Note: the PDK is modified. The flow below ran on ASAP7 with modified .lib files, in which the cells' delays, pin capacitances and power were randomly rescaled. The results are therefore not those of the original ASAP7. The other PDK files (.lef, .gds, wire RC) are unchanged.

<file path="src/rtl/mul_sequencer.sv">
// mul_sequencer: multi-cycle shift-add multiply sequencer for the ARM core.
// It accepts a multiply command, holds the core in stall while the product is
// built, and then writes the result back through the single register write
// port. Short forms write RdLo only. Long forms write RdLo and then RdHi.
// Ports:
//   clk, reset (async, active low)
//   start, mul_ctl{mult,op[2:0]}, set_flags, op_a (Rm), op_b (Rs),
//   acc_lo, acc_hi                      -- command inputs, sampled on accept
//   stall, busy                         -- core hold / engine occupied
//   wr_en, wr_sel, wr_data              -- register writeback (0=RdLo, 1=RdHi)
//   flag_we, flag_n, flag_z             -- N/Z update on the final write
//   done                                -- pulse in the final writeback cycle
module mul_sequencer #(
  parameter int BITS_PER_CYCLE = 1
) (
  input  logic        clk,
  input  logic        reset,
  input  logic        start,
  input  logic [3:0]  mul_ctl,
  input  logic        set_flags,
  input  logic [31:0] op_a,
  input  logic [31:0] op_b,
  input  logic [31:0] acc_lo,
  input  logic [31:0] acc_hi,
  output logic        stall,
  output logic        busy,
  output logic        wr_en,
  output logic        wr_sel,
  output logic [31:0] wr_data,
  output logic        flag_we,
  output logic        flag_n,
  output logic        flag_z,
  output logic        done
);
  localparam int N_ITER = 32 / BITS_PER_CYCLE;

  typedef enum logic [2:0] {S_IDLE, S_CALC, S_FIX, S_WB_LO, S_WB_HI} state_t;

  state_t      state;
  logic [5:0]  cnt;
  logic [63:0] mcand;    // multiplicand, shifted left as multiplier bits retire
  logic [31:0] mplier;   // multiplier, shifted right; low bits are the next digit
  logic [63:0] prod;
  logic [63:0] acc;
  logic        neg, is_long, add_acc, sf;

  logic        accept;
  logic [2:0]  op;
  logic        sgn;
  logic [31:0] mag_a, mag_b;
  logic [63:0] pp, fixed;

  assign op     = mul_ctl[2:0];
  assign accept = (state == S_IDLE) && start && mul_ctl[3];
  assign sgn    = op[2] & op[1];
  // Magnitude of 0x80000000 wraps back to 0x80000000, which is the correct
  // unsigned magnitude, so 32 bits suffice.
  assign mag_a  = (sgn && op_a[31]) ? (~op_a + 32'd1) : op_a;
  assign mag_b  = (sgn && op_b[31]) ? (~op_b + 32'd1) : op_b;

  // Partial product for the current multiplier digit.
  always_comb begin
    pp = '0;
    for (int i = 0; i < BITS_PER_CYCLE; i++)
      if (mplier[i]) pp = pp + (mcand << i);
  end

  assign fixed = (neg ? (~prod + 64'd1) : prod) + (add_acc ? acc : 64'd0);

  assign busy  = (state != S_IDLE);
  // done marks the final writeback, so the core is released in that cycle.
  assign stall = accept | (busy & ~done);

  always_ff @(posedge clk or negedge reset) begin
    if (!reset) begin
      state   <= S_IDLE;
      cnt     <= '0;
      mcand   <= '0;
      mplier  <= '0;
      prod    <= '0;
      acc     <= '0;
      neg     <= 1'b0;
      is_long <= 1'b0;
      add_acc <= 1'b0;
      sf      <= 1'b0;
      wr_en   <= 1'b0;
      wr_sel  <= 1'b0;
      wr_data <= '0;
      flag_we <= 1'b0;
      flag_n  <= 1'b0;
      flag_z  <= 1'b0;
      done    <= 1'b0;
    end else begin
      wr_en   <= 1'b0;
      flag_we <= 1'b0;
      done    <= 1'b0;
      case (state)
        S_IDLE: if (accept) begin
          mcand   <= {32'd0, mag_a};
          mplier  <= mag_b;
          neg     <= sgn & (op_a[31] ^ op_b[31]);
          is_long <= op[2];
          add_acc <= op[0];
          acc     <= op[2] ? {acc_hi, acc_lo} : {32'd0, acc_lo};
          sf      <= set_flags;
          prod    <= '0;
          cnt     <= '0;
          state   <= S_CALC;
        end
        S_CALC: begin
          prod   <= prod + pp;
          mcand  <= mcand << BITS_PER_CYCLE;
          mplier <= mplier >> BITS_PER_CYCLE;
          cnt    <= cnt + 6'd1;
          if (cnt == 6'(N_ITER - 1)) state <= S_FIX;
        end
        S_FIX: begin
          prod    <= fixed;
          wr_en   <= 1'b1;
          wr_sel  <= 1'b0;
          wr_data <= fixed[31:0];
          flag_n  <= is_long ? fixed[63] : fixed[31];
          flag_z  <= is_long ? (fixed == 64'd0) : (fixed[31:0] == 32'd0);
          if (!is_long) begin
            done    <= 1'b1;
            flag_we <= sf;
          end
          state <= S_WB_LO;
        end
        S_WB_LO: begin
          if (is_long) begin
            wr_en   <= 1'b1;
            wr_sel  <= 1'b1;
            wr_data <= prod[63:32];
            done    <= 1'b1;
            flag_we <= sf;
            state   <= S_WB_HI;
          end else begin
            state <= S_IDLE;
          end
        end
        S_WB_HI: state <= S_IDLE;
        default: state <= S_IDLE;
      endcase
    end
  end
endmodule
</file>
<file path="config.mk">
export PLATFORM = asap7
export DESIGN_NAME = mul_sequencer
export DESIGN_NICKNAME = d
export VERILOG_FILES = /design/src/rtl/mul_sequencer.sv
export SDC_FILE = /design/constraint.sdc
export NUM_CORES = 1
export LEC_CHECK = 0
export ABC_AREA = 0
export ABC_CLOCK_PERIOD_IN_PS = 700
export BC_NLDM_LIB_FILES = /design/modified/asap7sc7p5t_AO_RVT_FF_nldm_211120.lib /design/modified/asap7sc7p5t_INVBUF_RVT_FF_nldm_220122.lib /design/modified/asap7sc7p5t_OA_RVT_FF_nldm_211120.lib /design/modified/asap7sc7p5t_SIMPLE_RVT_FF_nldm_211120.lib /design/modified/asap7sc7p5t_SEQ_RVT_FF_nldm_220123.lib
export BUFFER_PORTS_ARGS = -buffer_cell BUFx2_ASAP7_75t_R
export CORE_MARGIN = 1
export CORE_UTILIZATION = 55
export CORNER = BC
export CTS_BUF_LIST = BUFx4_ASAP7_75t_R BUFx8_ASAP7_75t_R
export DETAILED_ROUTE_END_ITERATION = 16
export GPL_TIMING_DRIVEN = 0
export MAX_ROUTING_LAYER = M5
export PLACE_DENSITY = 0.8
export SLEW_MARGIN = 20
export SYNTH_ARGS = -nofsm -noshare
export SYNTH_HDL_FRONTEND = slang
export SYNTH_SLANG_ARGS = --single-unit
</file>
<file path="constraint.sdc">
# times in ps, capacitances in fF
create_clock -name clk -period 700 [get_ports clk]
set_clock_uncertainty 10 [all_clocks]
set_input_delay 35 -clock clk [delete_from_list [all_inputs] [get_ports clk]]
set_output_delay 35 -clock clk [all_outputs]
set_load 0.5 [all_outputs]
</file>
<file path="asap7_excerpts/config.mk">
# From asap7/config.mk (excerpt)
# The design's config.mk overrides what is set with ?=.
export DONT_USE_CELLS          = *x1p*_ASAP7* *xp*_ASAP7*
export DONT_USE_CELLS          += SDF* ICG*
export PLACE_DENSITY ?= 0.60
export MIN_ROUTING_LAYER       ?= M2
export MIN_CLK_ROUTING_LAYER   ?= M4
export MAX_ROUTING_LAYER       ?= M7
</file>
<file path="asap7_excerpts/tech.lef">
# From asap7/lef/asap7_tech_1x_201209.lef (excerpt)
LAYER M2
  TYPE ROUTING ;
  DIRECTION HORIZONTAL ;
  WIDTH 0.018 ;
  PITCH 0.045 0.036 ;
END M2
LAYER M3
  TYPE ROUTING ;
  DIRECTION VERTICAL ;
  PITCH 0.036 ;
  WIDTH 0.018 ;
END M3
LAYER M4
  TYPE ROUTING ;
  DIRECTION HORIZONTAL ;
  PITCH 0.048 ;
  WIDTH 0.024 ;
END M4
LAYER M5
  TYPE ROUTING ;
  DIRECTION VERTICAL ;
  PITCH 0.048 ;
  WIDTH 0.024 ;
END M5
LAYER M6
  TYPE ROUTING ;
  DIRECTION HORIZONTAL ;
  PITCH 0.064 ;
  WIDTH 0.032 ;
END M6
LAYER M7
  TYPE ROUTING ;
  DIRECTION VERTICAL ;
  PITCH 0.064 ;
  WIDTH 0.032 ;
  TYPE ROUTING ;
  DIRECTION VERTICAL ;
END M7
# From asap7/lef/asap7sc7p5t_28_R_1x_220121a.lef (excerpt)
SITE asap7sc7p5t
  CLASS CORE ;
  SIZE 0.054 BY 0.270 ;
END asap7sc7p5t
</file>
<file path="asap7_excerpts/setRC.tcl">
# From asap7/setRC.tcl (excerpt)
# Resistance in kohm and capacitance in fF, per um of wire. Final timing uses extracted values instead.
set_layer_rc -layer M2 -resistance 4.62311E-02 -capacitance 1.84542E-01
set_layer_rc -layer M3 -resistance 3.63251E-02 -capacitance 1.53955E-01
set_layer_rc -layer M4 -resistance 2.03083E-02 -capacitance 1.89434E-01
set_layer_rc -layer M5 -resistance 1.93005E-02 -capacitance 1.71593E-01
set_layer_rc -layer M6 -resistance 1.18619E-02 -capacitance 1.76146E-01
set_layer_rc -layer M7 -resistance 1.25311E-02 -capacitance 1.47030E-01
set_wire_rc -signal -resistance 3.23151E-02 -capacitance 1.73323E-01
set_wire_rc -clock -resistance 5.13971E-02 -capacitance 1.44549E-01
</file>
<file path="asap7_excerpts/modified/cells.lib">
/* Modified .lib (not the original ASAP7 values) */
/* An excerpt, not the whole library; the values are the modified ones that the flow read. Cells:
   for some kinds of gate, the type with the most instances after synthesis. Some cells of the worst
   setup path after layout are included. Some of that path's arcs have their delay table, with only
   the index points near the path's slews and loads. Of an arc's conditions, only those that set its
   delay on the path are kept. The other tables are samples, cut to their first index points. All
   files have the units and conditions of the first. Everything else is left out. */
/* /design/modified/asap7sc7p5t_AO_RVT_FF_nldm_211120.lib (modified) */
library (asap7sc7p5t_AO_RVT_FF_nldm_211120) {
  delay_model : table_lookup;
  capacitive_load_unit (1,ff);
  leakage_power_unit : "1pW";
  time_unit : "1ps";
  voltage_unit : "1V";
  input_threshold_pct_fall : 50;
  input_threshold_pct_rise : 50;
  nom_voltage : 0.77;
  output_threshold_pct_fall : 50;
  output_threshold_pct_rise : 50;
  slew_lower_threshold_pct_fall : 10;
  slew_lower_threshold_pct_rise : 10;
  slew_upper_threshold_pct_fall : 90;
  slew_upper_threshold_pct_rise : 90;
  lu_table_template (delay_template_7x7_x1) {
    variable_1 : input_net_transition;
    variable_2 : total_output_net_capacitance;
  }
  power_lut_template (power_template_7x7_x1) {
    variable_1 : input_transition_time;
    variable_2 : total_output_net_capacitance;
  }
  cell (AO21x1_ASAP7_75t_R) {
    area : 0.08748;
    leakage_power () {
      value : 77.9143;
    }
    pin (Y) {
      direction : output;
      function : "(A1 * A2) + (B)";
      timing () {
        related_pin : "A1";
        timing_sense : positive_unate;
        timing_type : combinational;
        cell_rise (delay_template_7x7_x1) {
          index_1 ("10, 20, 40, 80");
          index_2 ("1.44, 2.88, 5.76");
          values ( \
            "17.9284, 22.6388, 31.5432", \
            "19.6594, 24.42, 33.3703", \
            "22.0241, 26.8427, 35.886", \
            "25.3235, 30.2158, 39.2824" \
          );
        }
      }
      internal_power () {
        related_pin : "B";
        when : "(!A1 * !A2)";
        rise_power (power_template_7x7_x1) {
          index_1 ("5, 10");
          index_2 ("0.72, 1.44, 2.88");
          values ( \
            "0.107124, 0.112164, 0.116534", \
            "0.101981, 0.106127, 0.110651" \
          );
        }
      }
    }
    pin (A1) {
      direction : input;
      capacitance : 0.508407;
    }
    pin (A2) {
      direction : input;
      capacitance : 0.520022;
    }
    pin (B) {
      direction : input;
      capacitance : 0.52026;
    }
  }
}
/* /design/modified/asap7sc7p5t_INVBUF_RVT_FF_nldm_220122.lib (modified) */
library (asap7sc7p5t_INVBUF_RVT_FF_nldm_211120) {
  lu_table_template (delay_template_7x7_x1) {
    variable_1 : input_net_transition;
    variable_2 : total_output_net_capacitance;
  }
  cell (BUFx2_ASAP7_75t_R) {
    area : 0.0729;
    leakage_power () {
      value : 98.2858;
    }
    pin (Y) {
      direction : output;
      function : "A";
    }
    pin (A) {
      direction : input;
      capacitance : 0.461634;
    }
  }
  cell (BUFx3_ASAP7_75t_R) {
    area : 0.08748;
    pin (Y) {
      direction : output;
      function : "A";
      timing () {
        related_pin : "A";
        timing_sense : positive_unate;
        timing_type : combinational;
        cell_fall (delay_template_7x7_x1) {
          index_1 ("20, 40");
          index_2 ("2.88, 5.76, 11.52, 23.04, 46.08, 92.16");
          values ( \
            "21.4383, 24.5874, 30.1697, 40.7056, 61.4533, 102.875", \
            "26.9045, 30.1932, 35.8854, 46.4712, 67.2299, 108.607" \
          );
        }
      }
    }
    pin (A) {
      direction : input;
      capacitance : 0.55481;
    }
  }
  cell (INVx1_ASAP7_75t_R) {
    area : 0.04374;
    leakage_power () {
      value : 29.6807;
    }
    pin (Y) {
      direction : output;
      function : "!A";
      timing () {
        related_pin : "A";
        timing_sense : negative_unate;
        timing_type : combinational;
        cell_fall (delay_template_7x7_x1) {
          index_1 ("20, 40");
          index_2 ("0.72, 1.44, 2.88");
          values ( \
            "5.50664, 7.51855, 10.6256", \
            "6.91975, 9.63236, 13.8338" \
          );
        }
      }
    }
    pin (A) {
      direction : input;
      capacitance : 0.451253;
    }
  }
}
/* /design/modified/asap7sc7p5t_OA_RVT_FF_nldm_211120.lib (modified) */
library (asap7sc7p5t_OA_RVT_FF_nldm_211120) {
  lu_table_template (delay_template_7x7_x1) {
    variable_1 : input_net_transition;
    variable_2 : total_output_net_capacitance;
  }
  cell (OA21x2_ASAP7_75t_R) {
    area : 0.10206;
    leakage_power () {
      value : 87.6108;
    }
    pin (Y) {
      direction : output;
      function : "(A1 * B) + (A2 * B)";
      timing () {
        related_pin : "A1";
        timing_sense : positive_unate;
        timing_type : combinational;
        cell_rise (delay_template_7x7_x1) {
          index_1 ("5, 10, 20");
          index_2 ("1.44, 2.88, 5.76");
          values ( \
            "18.1471, 21.0833, 26.1127", \
            "19.8428, 22.7797, 27.8052", \
            "23.0938, 26.0005, 31.0157" \
          );
        }
      }
    }
    pin (A1) {
      direction : input;
      capacitance : 0.562705;
    }
    pin (A2) {
      direction : input;
      capacitance : 0.590126;
    }
    pin (B) {
      direction : input;
      capacitance : 0.579052;
    }
  }
}
/* /design/modified/asap7sc7p5t_SIMPLE_RVT_FF_nldm_211120.lib (modified) */
library (asap7sc7p5t_SIMPLE_RVT_FF_nldm_250407) {
  lu_table_template (delay_template_7x7) {
    variable_1 : input_net_transition;
    variable_2 : total_output_net_capacitance;
  }
  power_lut_template (power_template_7x7) {
    variable_1 : input_transition_time;
    variable_2 : total_output_net_capacitance;
  }
  cell (AND2x2_ASAP7_75t_R) {
    area : 0.08748;
    cell_leakage_power : 63.9726;
    leakage_power () {
      value : 63.9726;
    }
    pin (Y) {
      direction : output;
      function : "(A * B)";
    }
    pin (A) {
      direction : input;
      capacitance : 0.486353;
    }
    pin (B) {
      direction : input;
      capacitance : 0.496229;
    }
  }
  cell (AND5x1_ASAP7_75t_R) {
    area : 0.11664;
    pin (Y) {
      direction : output;
      function : "(A * B * C * D * E)";
      timing () {
        related_pin : "C";
        timing_sense : positive_unate;
        timing_type : combinational;
        cell_rise (delay_template_7x7) {
          index_1 ("20, 40, 80");
          index_2 ("5.76, 11.52, 23.04");
          values ( \
            "40.4407, 54.9217, 82.6664", \
            "43.0371, 57.5671, 85.3217", \
            "46.8436, 61.5922, 89.5049" \
          );
        }
      }
    }
    pin (A) {
      direction : input;
      capacitance : 0.486572;
    }
    pin (B) {
      direction : input;
      capacitance : 0.448094;
    }
    pin (C) {
      direction : input;
      capacitance : 0.446878;
    }
    pin (D) {
      direction : input;
      capacitance : 0.446601;
    }
    pin (E) {
      direction : input;
      capacitance : 0.481948;
    }
  }
  cell (FAx1_ASAP7_75t_R) {
    area : 0.20412;
    pin (CON) {
      direction : output;
      function : "(!A * !B) + (!A * !CI) + (!B * !CI)";
      timing () {
        related_pin : "B";
        timing_sense : negative_unate;
        timing_type : combinational;
        when : "(!A * CI)";
        cell_rise (delay_template_7x7) {
          index_1 ("5, 10, 20");
          index_2 ("0.72, 1.44, 2.88");
          values ( \
            "11.831, 14.8664, 20.7748", \
            "12.8887, 15.9638, 21.9171", \
            "15.2193, 18.2938, 24.29" \
          );
        }
      }
    }
    pin (SN) {
      direction : output;
      function : "(A * B * !CI) + (A * !B * CI) + (!A * B * CI) + (!A * !B * !CI)";
    }
    pin (A) {
      direction : input;
      capacitance : 1.71636;
    }
    pin (B) {
      direction : input;
      capacitance : 1.88326;
    }
    pin (CI) {
      direction : input;
      capacitance : 1.38708;
    }
  }
  cell (MAJx2_ASAP7_75t_R) {
    area : 0.13122;
    cell_leakage_power : 84.7251;
    leakage_power () {
      value : 84.7251;
    }
    pin (Y) {
      direction : output;
      function : "(A * B) + (A * C) + (B * C)";
    }
    pin (A) {
      direction : input;
      capacitance : 0.554475;
    }
    pin (B) {
      direction : input;
      capacitance : 1.05059;
    }
    pin (C) {
      direction : input;
      capacitance : 0.90473;
    }
  }
  cell (NAND2x1_ASAP7_75t_R) {
    area : 0.08748;
    cell_leakage_power : 87.6274;
    leakage_power () {
      value : 87.6274;
    }
    pin (Y) {
      direction : output;
      function : "(!A) + (!B)";
      timing () {
        related_pin : "A";
        timing_sense : negative_unate;
        timing_type : combinational;
        cell_rise (delay_template_7x7) {
          index_1 ("5, 10, 20");
          index_2 ("0.72, 1.44");
          values ( \
            "6.97945, 8.78148", \
            "8.45458, 10.2674", \
            "11.0649, 13.2218" \
          );
        }
      }
    }
    pin (A) {
      direction : input;
      capacitance : 0.733706;
    }
    pin (B) {
      direction : input;
      capacitance : 0.734774;
    }
  }
  cell (NOR2x1_ASAP7_75t_R) {
    area : 0.08748;
    cell_leakage_power : 31.6523;
    leakage_power () {
      value : 31.6523;
    }
    pin (Y) {
      direction : output;
      function : "(!A * !B)";
      timing () {
        related_pin : "A";
        timing_sense : negative_unate;
        timing_type : combinational;
        cell_rise (delay_template_7x7) {
          index_1 ("5, 10, 20");
          index_2 ("0.72, 1.44, 2.88");
          values ( \
            "4.94239, 6.31843, 9.00979", \
            "5.83015, 7.25011, 9.95494", \
            "6.97387, 8.66686, 11.6724" \
          );
        }
      }
    }
    pin (A) {
      direction : input;
      capacitance : 0.784397;
    }
    pin (B) {
      direction : input;
      capacitance : 0.795017;
    }
  }
  cell (OR2x2_ASAP7_75t_R) {
    area : 0.08748;
    cell_leakage_power : 132.431;
    leakage_power () {
      value : 132.431;
    }
    pin (Y) {
      direction : output;
      function : "(A) + (B)";
      timing () {
        related_pin : "A";
        timing_sense : positive_unate;
        timing_type : combinational;
        cell_fall (delay_template_7x7) {
          index_1 ("40, 80, 160");
          index_2 ("1.44, 2.88");
          values ( \
            "20.1936, 22.3762", \
            "24.4569, 26.7569", \
            "30.5845, 33.0618" \
          );
        }
      }
    }
    pin (A) {
      direction : input;
      capacitance : 0.488001;
    }
    pin (B) {
      direction : input;
      capacitance : 0.486236;
    }
  }
  cell (TIEHIx1_ASAP7_75t_R) {
    area : 0.04374;
    cell_leakage_power : 0.830252;
    leakage_power () {
      value : 0.830252;
    }
    pin (H) {
      direction : output;
      function : "1";
    }
  }
  cell (XNOR2x2_ASAP7_75t_R) {
    area : 0.16038;
    cell_leakage_power : 135.841;
    leakage_power () {
      value : 135.841;
    }
    pin (Y) {
      direction : output;
      function : "(A * B) + (!A * !B)";
      timing () {
        related_pin : "A";
        timing_sense : non_unate;
        timing_type : combinational;
        cell_rise (delay_template_7x7) {
          index_1 ("20, 40");
          index_2 ("2.88, 5.76, 11.52");
          values ( \
            "33.2522, 38.4302, 48.2568", \
            "36.9477, 42.1237, 51.957" \
          );
        }
      }
      internal_power () {
        related_pin : "B";
        rise_power (power_template_7x7) {
          index_1 ("5, 10");
          index_2 ("1.44, 2.88, 5.76");
          values ( \
            "1.29407, 1.31449, 1.33183", \
            "1.28171, 1.30091, 1.3193" \
          );
        }
      }
    }
    pin (A) {
      direction : input;
      capacitance : 0.703456;
    }
    pin (B) {
      direction : input;
      capacitance : 0.659321;
    }
  }
}
/* /design/modified/asap7sc7p5t_SEQ_RVT_FF_nldm_220123.lib (modified) */
library (asap7sc7p5t_SEQ_RVT_FF_nldm_220123) {
  lu_table_template (delay_template_7x7) {
    variable_1 : input_net_transition;
    variable_2 : total_output_net_capacitance;
  }
  power_lut_template (passive_power_template_7x1) {
    variable_1 : input_transition_time;
  }
  cell (DFFASRHQNx1_ASAP7_75t_R) {
    area : 0.37908;
    leakage_power () {
      value : 158.257;
    }
    pin (QN) {
      direction : output;
      function : "IQN";
      timing () {
        related_pin : "CLK";
        timing_sense : non_unate;
        timing_type : rising_edge;
        cell_fall (delay_template_7x7) {
          index_1 ("10, 20, 40");
          index_2 ("1.44, 2.88");
          values ( \
            "50.3735, 57.9534", \
            "53.7287, 61.3189", \
            "58.7048, 66.284" \
          );
        }
      }
    }
    pin (CLK) {
      direction : input;
      capacitance : 0.508184;
      internal_power () {
        when : "(!D * !RESETN * !SETN * !QN)";
        rise_power (passive_power_template_7x1) {
          index_1 ("5, 10, 20");
          values ( \
            "0.224115, 0.220872, 0.217731" \
          );
        }
      }
    }
    pin (D) {
      direction : input;
      capacitance : 0.629663;
    }
    pin (RESETN) {
      direction : input;
      capacitance : 0.810938;
    }
    pin (SETN) {
      direction : input;
      capacitance : 1.1761;
    }
    ff (IQN,IQNN) {
      clear : "!SETN";
      clocked_on : "CLK";
      next_state : "!D";
      preset : "!RESETN";
    }
  }
}
</file>
Results with the modified .lib:
# The excerpt's cells in the synthesized netlist
synth_cell_usage:
  columns: ["lib_cell", "n", "area_um2"]
  rows:
  - ["AO21x1", 341, 29.831]
  - ["DFFASRHQNx1", 275, 104.247]
  - ["XNOR2x2", 257, 41.218]
  - ["NOR2x1", 255, 22.307]
  - ["INVx1", 226, 9.885]
  - ["BUFx2", 210, 15.309]
  - ["NAND2x1", 205, 17.933]
  - ["OA21x2", 196, 20.004]
  - ["OR2x2", 154, 13.472]
  - ["AND2x2", 153, 13.384]
  - ["MAJx2", 67, 8.792]
  - ["AND5x1", 32, 3.732]
  - ["BUFx3", 22, 1.925]
  - ["FAx1", 2, 0.408]
  - ["TIEHIx1", 1, 0.044]
  - ["types not in the excerpt (38)", 1143, 143.671]
  - ["total", 3539, 446.163]

# Slew, load and delay along the final worst setup path
# Loads are pin plus wire capacitance. Wire resistance can move a delay away from a plain table lookup.
layout_launch:
  path_type: "flip-flop to flip-flop"
  launch_clock_arrival_ps: 74.9
layout_path_arcs:
  columns: ["lib_cell", "pins", "edges", "input_wire_delay_ps", "in_slew_ps", "fanout", "output_load_fF", "cell_delay_ps", "t_out_ps"]
  rows:
  - ["DFFASRHQNx1", "CLK->QN", "rise->fall", 0.0, 13.0, 2, 1.73, 52.8, 127.7]
  - ["BUFx3", "A->Y", "fall->fall", 0.2, 25.2, 10, 9.38, 28.5, 156.4]
  - ["BUFx3", "A->Y", "fall->fall", 2.0, 24.8, 37, 40.50, 47.6, 206.0]
  - ["BUFx2", "A->Y", "fall->fall", 23.0, 113.6, 10, 8.49, 49.8, 278.9]
  - ["BUFx2", "A->Y", "fall->fall", 0.6, 32.7, 10, 13.29, 40.3, 319.7]
  - ["OR2x2", "A->Y", "fall->fall", 5.6, 48.2, 1, 1.95, 21.8, 347.1]
  - ["FAx1", "B->CON", "fall->rise", 0.1, 8.8, 3, 2.84, 21.3, 368.5]
  - ["INVx1", "A->Y", "rise->fall", 0.4, 37.2, 2, 1.51, 9.5, 378.4]
  - ["OR3x1", "B->Y", "fall->fall", 0.1, 11.9, 1, 1.08, 18.8, 397.3]
  - ["AOI22x1", "B2->Y", "fall->rise", 0.1, 9.0, 1, 0.88, 11.8, 409.2]
  - ["OR3x1", "C->Y", "rise->rise", 0.1, 17.5, 3, 3.50, 18.6, 427.9]
  - ["AO21x1", "A1->Y", "rise->rise", 0.5, 20.5, 3, 3.13, 25.1, 453.5]
  - ["XNOR2x2", "A->Y", "rise->rise", 0.2, 25.7, 3, 4.66, 37.2, 490.9]
  - ["AND5x1", "C->Y", "rise->rise", 0.4, 24.1, 1, 1.09, 29.2, 520.5]
  - ["AND5x2", "E->Y", "rise->rise", 0.1, 12.9, 1, 1.47, 27.5, 548.1]
  - ["AND5x2", "E->Y", "rise->rise", 0.2, 11.3, 1, 0.58, 26.1, 574.4]
  - ["AND5x1", "E->Y", "rise->rise", 0.0, 8.9, 1, 1.64, 29.4, 603.9]
  - ["AND5x1", "E->Y", "rise->rise", 0.3, 15.7, 1, 1.42, 29.5, 633.7]
  - ["AND5x2", "E->Y", "rise->rise", 0.2, 14.6, 2, 4.19, 31.3, 665.2]
  - ["AND5x2", "E->Y", "rise->rise", 1.3, 19.2, 1, 0.98, 27.6, 694.1]
  - ["AND4x1", "B->Y", "rise->rise", 0.1, 10.1, 1, 1.65, 22.5, 716.7]
  - ["AO221x2", "B2->Y", "rise->rise", 0.4, 14.7, 1, 0.81, 24.6, 741.7]
layout_capture:
  arrival_ps: 741.8
  required_time_ps: 748.6
  slack_ps: 6.8

Results with the modified .lib:
==> results by group <==
Setup path
  – Critical Path Fanout Max: 37
  – Critical path endpoint category: register
  – CP peak stage delay: 53 ps
  – Crit-path cells: BUFx3 -> BUFx3 -> BUFx2 -> BUFx2 -> OR2x2 -> FAx1 -> INVx1 -> OR3x1 -> AOI22x1 -> OR3x1 -> AO21x1 -> XNOR2x2 -> AND5x1 -> AND5x2 -> AND5x2 -> AND5x1 -> AND5x1 -> AND5x2 -> AND5x2 -> AND4x1 -> AO221x2
  – CP Buf/Inv Count: 5
  – Worst path most repeated cell: AND5x2
  – CP arrival: 742 ps
  – WS Path Type: reg2reg
  – CP delay by family, top: simple AND/OR/NAND/NOR gates
  – CP required: 749 ps
  – Critical-path cell with the highest stage delay: DFFASRHQNx1
  – Crit start category: register
  – Worst R2R Setup Slack: 7 ps

Timing
  – Final min period: 693 ps
  – Setup TNS: 0 ps
  – Fin crit share: 99.0%
  – Fmax: 1.44 GHz
  – Slew Limit Fails: 0
  – Worst slew pin tran: 262 ps
  – Setup Viol. Count Final: 0
  – Slew margin rel.: 18.0%
  – RSZ-0062 raised after global routing: false
  – Final count of hold timing violations: 0
  – Final WS setup: 6.80 ps

Routing
  – DRC Markers: 0
  – Vias/cell: 8.38
  – Via count: 39246
  – Initial DRC Count: 1033
  – Highest routed layer: M5
  – Antenna-violating nets left: 0
  – DR WL M4: 2.16 mm
  – Wire length on M2: 4.28 mm
  – DR WL M3: 6.41 mm
  – First-pass iteration count of the detailed router: 4
  – Wire length per cell: 2.82 µm
  – Total Wirelength: 13.2 mm

Floorplanning
  – Initial core utilization: 55.4%
  – Core area: 805 µm²
  – Die span in y: 30.5 µm
  – Die Footprint: 929 µm²
  – Site Rows: 105
  – # IOs: 176
  – Die Width: 30.5 µm

Cells and area
  – P&R area growth vs syn: 15.5%
  – Share of layout cells above drive strength 1: 43.5%
  – Finished Core Util: 64.0%
  – N_diodes: 0
  – Total Nets Final: 4529
  – Fin cells: 4684

Global routing
  – Vias in the first global route: 33556
  – First-pass GRT wire length: 19.2 mm
  – Remaining global-route overflow: 0
  – Largest net degree at the start of global routing: 95
  – Aggregate global-route resource usage: 21.6%

Synth
  – Synth top area share: 23.4%
  – Yosys warning count: 1
  – Synth Cell Area: 446 µm²
  – Top cells by area, synth: DFFASRHQNx1 (23%), XNOR2x2 (9.2%), AO21x1 (6.7%)
  – Simple-gate area share of the yosys netlist: 27.6%
  – Adder-Cell Fraction of Synth Area: 2.06%
  – Post-synthesis cell type count: 53
  – Avg Inst Size Synth: 0.126 µm²
  – Register bit total from synthesis: 275
  – Compound-Gate Fraction of Synth Area: 27.5%
  – Gate Count Post-Synth: 3539
  – Combinational family with the most area after synthesis: simple AND/OR/NAND/NOR gates
  – XOR/XNOR Fraction of Synth Area: 12.9%
  – Post-synth top area cell: DFFASRHQNx1
  – Sequential element share of the synthesized area: 23.4%

Clocking
  – CTS Buffer Depth: 3
  – Setup bufs post-CTS: 0
  – H-Tree Depth: 2
  – CTS tree: built
  – CTS buffer count: 40
  – Clk Latency, worst-skew pair: 77 ps
  – Clock Sinks: 275
  – Worst-path clk slew: 13 ps
  – Clock Tree Root: BUFx8

Placed design
  – Cells after DPL: 4254
  – Gp weighted congestion: 0.812
  – Port buffer count: 175
  – Post-place setup slack: -78.5 ps
  – Dpl hpwl: 10.5 mm

Outcome
  – Status: complete, no violations

Worst hold path
  – HP Class: in2reg

Pwr
  – P_leak: 0.292 µW
  – Peak supply drop: 3.55 mV
  – Power per Cell Area: 11800 mW/mm²

Flow run
  – Max-Cap Viols: 0
Yosys cell counts, drive strengths merged:
| master | instances |
|---|---|
| OA31 | 16 |
| OR5 | 14 |
| AND4 | 128 |
| BUF | 249 |
| OA211 | 54 |
| XOR2 | 95 |
| DFFASRHQN | 275 |
| MAJ | 67 |
| XNOR2 | 263 |
| OA222 | 3 |
| AOI221 | 7 |
| NOR3 | 19 |
| NOR2 | 255 |
| OAI21 | 110 |
| OA21 | 196 |
| AO21 | 342 |
| AO22 | 11 |
| AOI211 | 23 |
| AND2 | 153 |
| FA | 2 |
| NAND3 | 22 |
| OAI22 | 66 |
| AO31 | 22 |
| OA33 | 2 |
| TIEHI | 1 |
| OR3 | 144 |
| AO221 | 56 |
| AO211 | 11 |
| OA22 | 13 |
| AND5 | 39 |
| INV | 226 |
| AO222 | 1 |
| OA221 | 8 |
| AO32 | 25 |
| OR4 | 46 |
| AO33 | 1 |
| AOI21 | 75 |
| AND3 | 131 |
| AOI22 | 8 |
| OR2 | 154 |
| NAND2 | 206 |
area by class of cell:
class,instances,area (µm²)
multi-input combinational,2788,313
fill,4274,290
tie,275,12.0
inverter,226,9.89
tap,263,7.67
buffer,242,19.0
timing repair buffer,543,40.4
clock inverter,22,1.53
clock buffer,50,8.09
sequential,275,104
metal layers:
metal / up-vias / global-route usage (%)
M2: 21306 / 38.9
M4: 337 / 4.41
M6: 0 / -
M1: 13956 / -
M3: 3647 / 34.3
M5: 0 / 2.85
M7: - / -
layout by cell type (no fill, tap or decap), drive strengths merged, types with 25 or more instances in the layout:
cell,count
BUF,835
AO21,342
DFFASRHQN,275
TIEHI,275
XNOR2,263
NOR2,255
INV,248
NAND2,206
OA21,196
OR2,154
AND2,153
OR3,144
AND3,131
AND4,128
OAI21,110
XOR2,95
AOI21,75
MAJ,67
OAI22,66
AO221,56
OA211,54
OR4,46
AND5,39
AO32,25
where the power goes:
| group | internal, µW | switching (µW) | leakage [µW] |
|---|---|---|---|
| combinational | 2210 | 2570 | 0.259 |
| clock | 248 | 232 | 0.00873 |
| sequential | 596 | 239 | 0.0251 |
cells by family after synthesis:
| group | count (synthesis) |
|---|---|
| other | 1 |
| and+or+nand+nor | 1311 |
| DFF | 275 |
| AOI/OAI and AO/OA | 1050 |
| adders and majority gates | 69 |
| buffers and inverters | 475 |
| xor gates and xnor gates | 358 |
worst reg2reg max path: stages (launching register included):
cell         delay, ps
DFFASRHQNx1         53
BUFx3               29
BUFx3               50
BUFx2               73
BUFx2               41
OR2x2               27
FAx1                21
INVx1               10
OR3x1               19
AOI22x1             12
OR3x1               19
AO21x1              26
XNOR2x2             37
AND5x1              30
AND5x2              28
AND5x2              26
AND5x1              29
AND5x1              30
AND5x2              32
AND5x2              29
AND4x1              23
AO221x2             25
flip-flops by register name (all words and copies together) (netlist names):
signal   count
acc         64
sf           1
neg          1
prod        64
flag_we      1
mcand       64
add_acc      1
cnt          6
mplier      32
flag_n       1
wr_en        1
state        3
wr_sel       1
flag_z       1
wr_data     32
done         1
is_long      1
worst paths after layout:
kind | startpoint | endpoint | depth (start not counted)
worst max-delay path | add_acc | flag_z | 21
worst min-delay path | op_a[3] | mcand[3] | 5
worst max register to register | add_acc | flag_z | 21
worst min register to register | sf | flag_we | 2
max in group asynchronous | reset | mcand[59] | 6
min in group asynchronous | reset | acc[14] | 4
stage by stage:
stage                     cell area (µm²)  total power (µW)  hold slack (ps)
after floorplan                       458              4670             4.72
after global placement                479              5410             37.7
after detailed placement              480              5450             31.9
after CTS                             515              5980           0.0133
after global routing                  515              6260            0.944
final                                 515              6100             4.78
what timing repair did:
action,CTS,global route
endpoints found under the hold margin,313,0
hold buffers,365,0
endpoints found under the setup margin,19,5
resized for setup,1,3
Power figures use the tool's default switching activity.
